===== config.mk =====
export PLATFORM = asap7
export DESIGN_NAME = seq_restoring_divider
export DESIGN_NICKNAME = d
export VERILOG_FILES = /design/src/rtl/seq_restoring_divider.sv
export SDC_FILE = /design/constraint.sdc
export NUM_CORES = 1
export LEC_CHECK = 0
export ABC_AREA = 0
export BUFFER_PORTS_ARGS = -buffer_cell BUFx4_ASAP7_75t_R
export CORE_ASPECT_RATIO = 1.5
export CORE_MARGIN = 1.2
export CORE_UTILIZATION = 61
export CORNER = BC
export CTS_CLUSTER_SIZE = 30
export DETAILED_ROUTE_END_ITERATION = 10
export PLACE_DENSITY_LB_ADDON = 0.3
export REMOVE_ABC_BUFFERS = 1
export SLEW_MARGIN = 10
export SYNTH_ARGS = -nofsm -noshare
export SYNTH_HDL_FRONTEND = slang
export SYNTH_SLANG_ARGS = --single-unit

===== constraint.sdc =====
# times in ps, capacitances in fF
create_clock -name clk -period 670 [get_ports clk]
set_clock_uncertainty 5 [all_clocks]
set_input_delay 134 -clock clk [delete_from_list [all_inputs] [get_ports clk]]
set_output_delay 134 -clock clk [all_outputs]
set_load 2 [all_outputs]

===== src/rtl/seq_restoring_divider.sv =====
// Sequential radix-2 restoring divider: 2N-bit dividend / N-bit divisor -> N-bit quotient and remainder.
// Optional macro DIV_EARLY_TERM_EN: finish in one edge when the dividend is already smaller than the divisor.
module seq_restoring_divider #(
    parameter int N = 8
) (
    input  logic           clk,
    input  logic           rst_n,
    input  logic           in_valid,
    output logic           in_ready,
    input  logic [2*N-1:0] dividend,
    input  logic [N-1:0]   divisor,
    output logic           out_valid,
    input  logic           out_ready,
    output logic [N-1:0]   quotient,
    output logic [N-1:0]   remainder,
    output logic           div_by_zero,
    output logic           overflow,
    output logic [1:0]     dbg_state
);

    // Handshake: a transfer happens on a rising edge where valid and ready are both high;
    // in_ready is high only in IDLE, out_valid only in DONE, and results hold until taken.

    typedef enum logic [1:0] {
        S_IDLE = 2'd0,
        S_RUN  = 2'd1,
        S_DONE = 2'd2
    } state_t;

    localparam int CW = $clog2(N + 1);
    localparam logic [CW-1:0] LAST_ITER = CW'(N - 1);

    state_t        state_q, state_d;
    logic [N:0]    r9_q, r9_d;
    logic [N-1:0]  qs_q, qs_d;
    logic [N-1:0]  b_q, b_d;
    logic [CW-1:0] count_q, count_d;
    logic [N-1:0]  quot_q, quot_d;
    logic [N-1:0]  rem_q, rem_d;
    logic          dbz_q, dbz_d;
    logic          ovf_q, ovf_d;

    logic [N:0]    trial;
    logic [N:0]    trial_diff;
    logic          qbit;
    logic [N:0]    r9_next;
    logic [N-1:0]  qs_next;

    // One restoring step: shift in the next dividend bit, subtract if it fits.
    always_comb begin
        trial      = {r9_q[N-1:0], qs_q[N-1]};
        trial_diff = trial - {1'b0, b_q};
        qbit       = (trial >= {1'b0, b_q});
        r9_next    = qbit ? trial_diff : trial;
        qs_next    = {qs_q[N-2:0], qbit};
    end

    always_comb begin
        state_d = state_q;
        r9_d    = r9_q;
        qs_d    = qs_q;
        b_d     = b_q;
        count_d = count_q;
        quot_d  = quot_q;
        rem_d   = rem_q;
        dbz_d   = dbz_q;
        ovf_d   = ovf_q;
        case (state_q)
            S_IDLE: begin
                if (in_valid) begin
                    if (divisor == '0) begin
                        quot_d  = '1;
                        rem_d   = '0;
                        dbz_d   = 1'b1;
                        state_d = S_DONE;
                    end else if (dividend[2*N-1:N] >= divisor) begin
                        quot_d  = '1;
                        rem_d   = '0;
                        ovf_d   = 1'b1;
                        state_d = S_DONE;
                    end
`ifdef DIV_EARLY_TERM_EN
                    else if ((dividend[2*N-1:N] == '0) && (dividend[N-1:0] < divisor)) begin
                        quot_d  = '0;
                        rem_d   = dividend[N-1:0];
                        state_d = S_DONE;
                    end
`endif
                    else begin
                        r9_d    = {1'b0, dividend[2*N-1:N]};
                        qs_d    = dividend[N-1:0];
                        b_d     = divisor;
                        count_d = '0;
                        state_d = S_RUN;
                    end
                end
            end
            S_RUN: begin
                r9_d    = r9_next;
                qs_d    = qs_next;
                count_d = count_q + 1'b1;
                // r9 stays below the divisor, so its low N bits are the whole remainder.
                if (count_q == LAST_ITER) begin
                    quot_d  = qs_next;
                    rem_d   = r9_next[N-1:0];
                    state_d = S_DONE;
                end
            end
            S_DONE: begin
                if (out_ready) begin
                    dbz_d   = 1'b0;
                    ovf_d   = 1'b0;
                    state_d = S_IDLE;
                end
            end
            default: state_d = S_IDLE;
        endcase
    end

    always_ff @(posedge clk or negedge rst_n) begin
        if (!rst_n) begin
            state_q <= S_IDLE;
            r9_q    <= '0;
            qs_q    <= '0;
            b_q     <= '0;
            count_q <= '0;
            quot_q  <= '0;
            rem_q   <= '0;
            dbz_q   <= 1'b0;
            ovf_q   <= 1'b0;
        end else begin
            state_q <= state_d;
            r9_q    <= r9_d;
            qs_q    <= qs_d;
            b_q     <= b_d;
            count_q <= count_d;
            quot_q  <= quot_d;
            rem_q   <= rem_d;
            dbz_q   <= dbz_d;
            ovf_q   <= ovf_d;
        end
    end

    assign in_ready    = (state_q == S_IDLE);
    assign out_valid   = (state_q == S_DONE);
    assign quotient    = quot_q;
    assign remainder   = rem_q;
    assign div_by_zero = dbz_q;
    assign overflow    = ovf_q;
    assign dbg_state   = state_q;

endmodule


==> results.yml, run 1 <==
outcome:
  outcome: "completed"
logic_synthesis:
  syn_avg_cell_area_sq_um: 0.139
  synth_cell_types: 38
  yosysSeqAreaShare_pct: 38.9
  synth_warnings: 1
  syn_inst: 337
  syn_area_sq_um: 46.8
  yosys_register_bits: 48
timing:
  finalSetupTns_ps: 0
  finalMaxSlewViolations: 0
  final_hold_viol_count: 0
  hold_slack_ps: 33.8
  min_period_ps: 363
  achievable-frequency_ghz: 2.76
  worst_slack_ps: 307
  tightest_slew_ps: 134
  slew_headroom_pct: 58.1
  post-route-period-util_pct: 54.1
  setup_violations: 0
  grt_setup_unrepaired: "false"
pwr:
  comb_power_share_pct: 62.9
  clockPowerShare_pct: 7.3
  p_total_mw: 0.799
  p_switching_mw: 0.356
  p_leak_nw: 27.6
  power_density_nw_per_um2: 14300
  ir_drop_mv: 3.07
  swShare_pct: 44.5
  seq_power_share_pct: 29.8
  p_int_mw: 0.443
clock_tree:
  root_buffer: "BUFx2"
  cts.repair.resized: 0
  clkSinkCount: 48
  htreeDepth: 2
  clk_path_buf_depth: 2
  postCtsSetupRepairBufs: 0
  cts_tree: "done"
  postCtsHoldBufs: 0
  cts_buffers: 5
  clkTransAtPathRegs_ps: 32
  clk-insertion-delay-late_ps: 45
placement:
  placed_cell_area_sq_um: 55.0
  numPlacedInstances: 496
  place_ws_ps: 267
  gp_congestion: 0.571
  hpwl_microns: 763
  port-buffer-count: 49
floorplan:
  coreArea_sq_um: 74.5
  rows: 39
  dieArea_sq_um: 125
  ios: 50
  chipWidth_microns: 9.55
  dieHeight_microns: 13.1
  initial_utilization_pct: 62.8
worst_setup_path:
  reg2reg_from: "dbg_state[1]"
  r2r_slack_ps: 329
  startpoint_type: "primary input"
  timing.rr.end: "remainder[4]"
  reg2reg_depth: 5
  arrival_ps: 389
  worst-setup-path-type: "in -> reg"
  path_max_fanout: 31
  cp.required_ps: 696
  endpoint_kind: "register"
cells_and_area:
  final_area_sq_um: 55.7
  diodes: 0
  drive_gt1_share_pct: 29.6
  nets: 454
  area_growth_pct: 19.1
  fillers: 390
  mostFrequentLayoutCells: "52 x INVx1, 49 x BUFx4, 48 x DFFASRHQNx1, 48 x TIEHIx1, 31 x AND3x1"
  layout_commonest_cell: "INVx1"
  fin_util_pct: 74.8
  final_cells: 504
routing:
  routed_wl_microns: 992
  wl_m2_microns: 283
  dr_wl_m4_microns: 108
  dr.pass1.iters: 4
  routed_wire_length_per_instance_microns: 1.97
  final_antenna_net_count: 0
  drt_iter0_markers: 45
  via_per_inst: 7.13
  drc: 0
  dr_wl_m3_microns: 550
  vias: 3596
job:
  cap_viol_max_count: 0
global_routing:
  grt.overflow.total: 0
  first_global_vias: 3340
  grt_usage_pct: 9.98
  grt_max_degree: 49
  grt_pass1_wl_microns: 1610
hold_path:
  hold_depth: 1
  hold_class: "reg -> reg"
  hold_end: "remainder[7]"
  min-delay-start: "remainder[7]"
cells in the mapped netlist:
cell type	number	share of area (%)
NOR3x1	1	0.34
DFFASRHQNx1	48	39
XNOR2x1	1	0.37
XNOR2x2	14	4.8
FAx1	1	0.44
OR5x1	1	0.25
OR3x1	10	1.9
XOR2x2	1	0.34
AO221x1	6	1.9
AOI221x1	5	2.2
NAND2x2	2	0.62
OAI21x1	18	4.5
AND3x4	1	0.44
OA21x2	16	3.5
BUFx3	2	0.37
INVx1	52	4.9
OR4x1	2	0.44
OA211x2	10	2.5
NAND2x1	19	3.6
AO21x1	19	3.6
AO22x1	4	1.1
AOI21x1	21	5.2
AND4x1	3	0.65
BUFx2	13	2.0
AND3x1	31	5.8
AO32x1	2	0.50
AND4x2	1	0.25
AOI22x1	4	1.2
NOR2x1	1	0.19
OA33x2	7	2.2
OA22x2	1	0.31
OAI22x1	3	0.94
INVx4	1	0.19
OA31x2	2	0.94
MAJx2	1	0.28
AND2x2	11	2.1
NOR2x2	1	0.31
TIEHIx1	1	0.094
sequential cells by signal (all words and copies together), names as in the netlist:
| signal | cells |
|---|---|
| overflow | 1 |
| b_q | 8 |
| quotient | 8 |
| remainder | 8 |
| div_by_zero | 1 |
| r9_q | 8 |
| dbg_state | 2 |
| qs_q | 8 |
| count_q | 4 |
power groups by stage:
stage	Combinational (mW)	Clock, mW	Sequential [mW]
floorplan	0.410	0	0.232
global placement	0.493	0	0.240
detailed placement	0.499	0	0.240
CTS	0.501	0.0576	0.237
global route	0.521	0.0609	0.241
finish	0.503	0.0582	0.238
critical path, cell delays in order:
cell,delay [ps]
BUFx4,18
XNOR2x2,20
OA211x2,22
NAND2x1,7
OA211x2,30
OA211x2,62
NOR2x2,51
OA31x2,34
routing by layer:
metal / GRT usage, % / up-vias / share of wire, %
M2: 20.0 / 1905 / 29
M7: 0 / - / 0
M1: - / 1314 / -
M4: 2.49 / 57 / 11
M6: 0 / 0 / 0
M3: 21.9 / 320 / 55
M5: 3.99 / 0 / 5.0
how the worst max path moves through the flow:
stage | start | end | cells after the start
final | divisor[6] | count_q[1] | 8
after global routing | divisor[6] | count_q[1] | 8
after CTS | divisor[6] | count_q[1] | 8
after detailed placement | divisor[6] | count_q[1] | 8
after global placement | divisor[6] | count_q[1] | 8
after floorplan | dividend[14] | count_q[1] | 7
area by class of cell:
class,count,area [sq um],share of cell area (%)
multi-input combinational,220,25.0,45.0
sequential,48,18.2,32.7
clock inverter,2,0.204,0.366
inverter,53,2.36,4.24
clock buffer,6,0.539,0.968
tap,78,2.27,4.08
timing repair buffer,49,5.00,8.97
tie,48,2.10,3.77
cells by family (layout without fill, tap and decap cells):
family,count (synthesis),after routing,share of synthesized area [%]
simple gates,84,84,16.8
xor+xnor,16,16,5.52
buf+inv,68,110,7.45
compound gates,118,118,30.5
other cells,1,48,0.0935
fa+ha+maj,2,2,0.717
flops,48,48,38.9
(Power assumes the default switching activity.)
==> inputs of run 2 (changes only) <==
- CORE_UTILIZATION: 61 -> 58
- clock period: 670 -> 370 ps (I/O delays scaled with it)
==> run 2 against run 1 <==
Clock power rose by 96%. Cell count increased by 1.4%. Die area increased by 4.0%. Hold slack worse by 0.94 ps. Utilization decreased by 3.2 points. Setup slack lost 220 ps. Via count is 0.72% lower. Power increased by 82%.
==> results.yml, run 2 (synthesis results as in run 1) <==
timing:
  min_period_ps: 285
  worst_slack_ps: 85.5
  slew_headroom_pct: 69.0
  grt_setup_unrepaired: "false"
  post-route-period-util_pct: 76.9
  hold_slack_ps: 32.9
  achievable-frequency_ghz: 3.51
  final_hold_viol_count: 0
  tightest_slew_ps: 99.1
  finalMaxSlewViolations: 0
  setup_violations: 0
  finalSetupTns_ps: 0
worst_setup_path:
  reg2reg_from: "b_q[5]"
  max_stage_delay_ps: 50
  arrival_ps: 310
  worst-setup-path-type: "in -> reg"
  crit_path_top_delay_cell: "OA211x2"
  timing.rr.end: "remainder[5]"
  startpoint_type: "primary input"
  r2r_slack_ps: 91
  path_max_fanout: 20
  reg2reg_depth: 7
  crit_buf_inv: 1
  worstPathCellList: "BUFx4 > XNOR2x2 > OA211x2 > NAND2x1 > OA211x2 > OA211x2 > NOR2x2 > OA31x2"
  endpoint_kind: "register"
  crit_family: "compound AO/OA/AOI/OAI gates"
  cp.required_ps: 395
  cpMostUsedCell: "OA211x2"
hold_path:
  hold_class: "in -> async"
cells_and_area:
  nets: 459
  area_growth_pct: 20.6
  final_cells: 511
  mostFrequentLayoutCells: "54 x BUFx4, 52 x INVx1, 48 x DFFASRHQNx1, 48 x TIEHIx1, 31 x AND3x1"
  diodes: 0
  layout_commonest_cell: "BUFx4"
  drive_gt1_share_pct: 30.4
global_routing:
  grt.overflow.total: 0
  first_global_vias: 3487
  grt_usage_pct: 9.10
  grt_max_degree: 49
  grt_pass1_wl_microns: 1560
clock_tree:
  root_buffer: "BUFx4"
  clkTransAtPathRegs_ps: 21
  postCtsSetupRepairBufs: 0
  cts_buffers: 5
  clkSinkCount: 48
  clk-insertion-delay-late_ps: 43
  postCtsHoldBufs: 0
  clk_path_buf_depth: 2
  htreeDepth: 2
  cts.repair.resized: 0
  cts_tree: "done"
pwr:
  p_leak_nw: 28.3
  power_density_nw_per_um2: 25800
  p_total_mw: 1.45
  ir_drop_mv: 8.22
outcome:
  outcome: "completed"
job:
  cap_viol_max_count: 0
routing:
  routed_wire_length_per_instance_microns: 1.91
  via_per_inst: 6.99
  dr.pass1.iters: 4
  drc: 0
  drt_iter0_markers: 60
  final_antenna_net_count: 0
  vias: 3570
  routed_wl_microns: 978
placement:
  gp_congestion: 0.555
  numPlacedInstances: 503
  port-buffer-count: 49
  place_ws_ps: 44.0
  hpwl_microns: 768
floorplan:
  ios: 50
  coreArea_sq_um: 78.7
  dieArea_sq_um: 130
  chipWidth_microns: 9.73
  dieHeight_microns: 13.4
  initial_utilization_pct: 59.4
  rows: 40
-- run 2: cell types whose count changed in the layout (fill, tap and decap cells not counted) --
cell,before,now
BUFx2,5,0
INVx5,2,1
INVx3,0,1
BUFx3,0,4
BUFx6f,0,1
BUFx4,49,54
-- run 2: worst max path at each step --
stage	startpoint	end	cells after the start
detailed placement	divisor[6]	count_q[1]	8
floorplan	dividend[14]	count_q[1]	7
global placement	divisor[6]	count_q[1]	8
CTS	divisor[6]	count_q[1]	8
finish	divisor[6]	count_q[1]	8
global route	divisor[6]	count_q[1]	8
-- run 2: through the flow --
step	cell area (sq um)	utilization (%)
2_1_floorplan	47.7	-
3_3_place_gp	55.5	70.5
3_5_place_dp	55.5	70.5
4_1_cts	56.4	71.6
5_1_grt	56.4	71.6
6_report	56.4	71.6
-- run 2: per-layer routing --
layer  vias up  wire length (microns)  global-route usage (%)
M5           0                     40                    3.12
M2        1952                    276                    16.3
M7           -                      0                       0
M3         254                    574                    22.4
M1        1323                      -                       -
M4          41                     86                    1.80
M6           0                      0                       0
-- run 2: report_power, final --
group,switching [mW],internal [mW]
logic,0.463,0.447
clock network,0.0658,0.0484
registers,0.106,0.324
-- run 2: layout make-up --
cell class,instances,area [sq um]
multi-input combinational,220,25.0
fill,428,22.3
sequential,48,18.2
timing repair buffer,54,5.50
inverter,53,2.36
tap,80,2.33
tie,48,2.10
clock buffer,6,0.685
clock inverter,2,0.175
-- run 2: worst register-to-register path, stage by stage, from the launching register on --
cell and delay, ps:
DFFASRHQNx1 60, XNOR2x1 31, AND3x4 29, AND4x1 24, AOI221x1 28, OAI21x1 30, AND4x1 37, OA31x2 23
==> inputs of run 3 (changes only) <==
- CORE_UTILIZATION: 58 -> 53
- clock period: 370 -> 260 ps (I/O delays scaled with it)
==> run 3 against run 2 <==
Non-clock buffer count up 22. Power is 48% higher. Global-route usage increased by 0.11 points. First-iteration DRC count rose by 17%. Critical path depth fell by 1. Sequential share of layout area fell by 1.2 points. Cell count is 4.9% higher. Critical path type is now reg -> reg. Critical endpoint is now remainder[5]. Largest power group unchanged.
==> results.yml, run 3 (synthesis results as in run 1) <==
timing:
  finalSetupTns_ps: 0
  tightest_slew_ps: 110
  setup_violations: 0
  min_period_ps: 251
  final_hold_viol_count: 0
  hold_slack_ps: 8.86
  worst_slack_ps: 9.48
  slew_headroom_pct: 65.6
  finalMaxSlewViolations: 0
  achievable-frequency_ghz: 3.99
  post-route-period-util_pct: 96.4
  grt_setup_unrepaired: "false"
routing:
  drt_iter0_markers: 70
  drc: 0
  final_antenna_net_count: 0
  routed_wire_length_per_instance_microns: 1.90
  dr.pass1.iters: 4
  routed_wl_microns: 1020
  via_per_inst: 6.85
  vias: 3672
outcome:
  outcome: "completed"
cells_and_area:
  final_area_sq_um: 58.6
  fillers: 452
  nets: 481
  layout_commonest_cell: "BUFx4"
  area_growth_pct: 25.2
  diodes: 0
  drive_gt1_share_pct: 33.6
  mostFrequentLayoutCells: "54 x BUFx4, 52 x INVx1, 48 x DFFASRHQNx1, 48 x TIEHIx1, 31 x AND3x1"
clock_tree:
  clk-insertion-delay-late_ps: 44
  clk_path_buf_depth: 2
  cts.repair.resized: 0
  clkSinkCount: 48
  clkTransAtPathRegs_ps: 21
  postCtsHoldBufs: 0
  root_buffer: "BUFx4"
  postCtsSetupRepairBufs: 0
  htreeDepth: 2
  cts_buffers: 5
  cts_tree: "done"
global_routing:
  m3_usage_pct: 21.3
  grt-busiest-layer: "M3"
  grt_usage_pct: 9.21
  use_m2_pct: 17.7
  use_m4_pct: 2.20
  grt.overflow.total: 0
  grt_pass1_wl_microns: 1680
  first_global_vias: 3494
  grt_max_degree: 49
worst_setup_path:
  path_max_fanout: 6
  cp.required_ps: 285
  arrival_ps: 276
  reg2reg_depth: 7
  endpoint_kind: "register"
  worst-setup-path-type: "reg -> reg"
  r2r_slack_ps: 9
  timing.rr.end: "remainder[5]"
  startpoint_type: "register"
  reg2reg_from: "b_q[6]"
hold_path:
  hold_class: "in -> async"
floorplan:
  dieArea_sq_um: 140
  dieHeight_microns: 13.9
  rows: 42
  initial_utilization_pct: 54.2
  coreArea_sq_um: 86.3
  chipWidth_microns: 10.1
  ios: 50
pwr:
  p_total_mw: 2.16
  ir_drop_mv: 9.50
  p_leak_nw: 30.2
  power_density_nw_per_um2: 36900
placement:
  port-buffer-count: 49
  place_ws_ps: 3.16
  gp_congestion: 0.565
  placed_cell_area_sq_um: 57.8
  hpwl_microns: 813
job:
  cap_viol_max_count: 0
## run 3: cell types whose count changed in the layout (fill, tap and decap cells not counted), sizes merged
cell	before	now
BUF	60	82
INV	55	54
## run 3: layer usage
| layer | routed length (microns) | part of all wire (%) |
|---|---|---|
| M2 | 300 | 30 |
| M6 | 0 | 0 |
| M4 | 87 | 8.6 |
| M7 | 0 | 0 |
| M3 | 585 | 58 |
| M5 | 43 | 4.2 |
## run 3: cell type report
| class | instances | area, sq um | share of cell area (%) |
|---|---|---|---|
| Clock buffer | 6 | 0.744 | 1.27 |
| Clock inverter | 1 | 0.0875 | 0.149 |
| Inverter | 53 | 2.36 | 4.03 |
| Multi-Input combinational cell | 220 | 25.0 | 42.8 |
| Sequential cell | 48 | 18.2 | 31.1 |
| Tap cell | 84 | 2.45 | 4.18 |
| Tie cell | 48 | 2.10 | 3.58 |
| Timing Repair Buffer | 76 | 7.60 | 13.0 |
## run 3: critical path: stages (launching register included)
cell and delay, ps:
DFFASRHQNx1 49, XNOR2x2 30, AND3x4 23, AND4x1 24
AOI221x1 28, OAI21x1 22, AND4x1 31, OA31x2 22
## run 3: report_power, final
group	internal (mW)	switching [mW]
Clock	0.0748	0.0922
Combinational	0.696	0.696
Sequential	0.461	0.140
Total	1.23	0.928
## run 3: worst max path at each step
stage,start,to,slack [ps]
floorplan,dbg_state[1],remainder[5],-21
global placement,dividend[14],r9_q[3],5
detailed placement,dividend[14],qs_q[0],3
CTS,b_q[6],remainder[5],11
global route,b_q[6],remainder[5],3
finish,b_q[6],remainder[5],9
## run 3: per-stage QoR
step / cells / util, %
after CTS: 536 / 67.8
after detailed placement: 529 / 66.9
final: 536 / 67.8
after global placement: 529 / 66.9
after global routing: 536 / 67.8
after floorplan: 369 / -
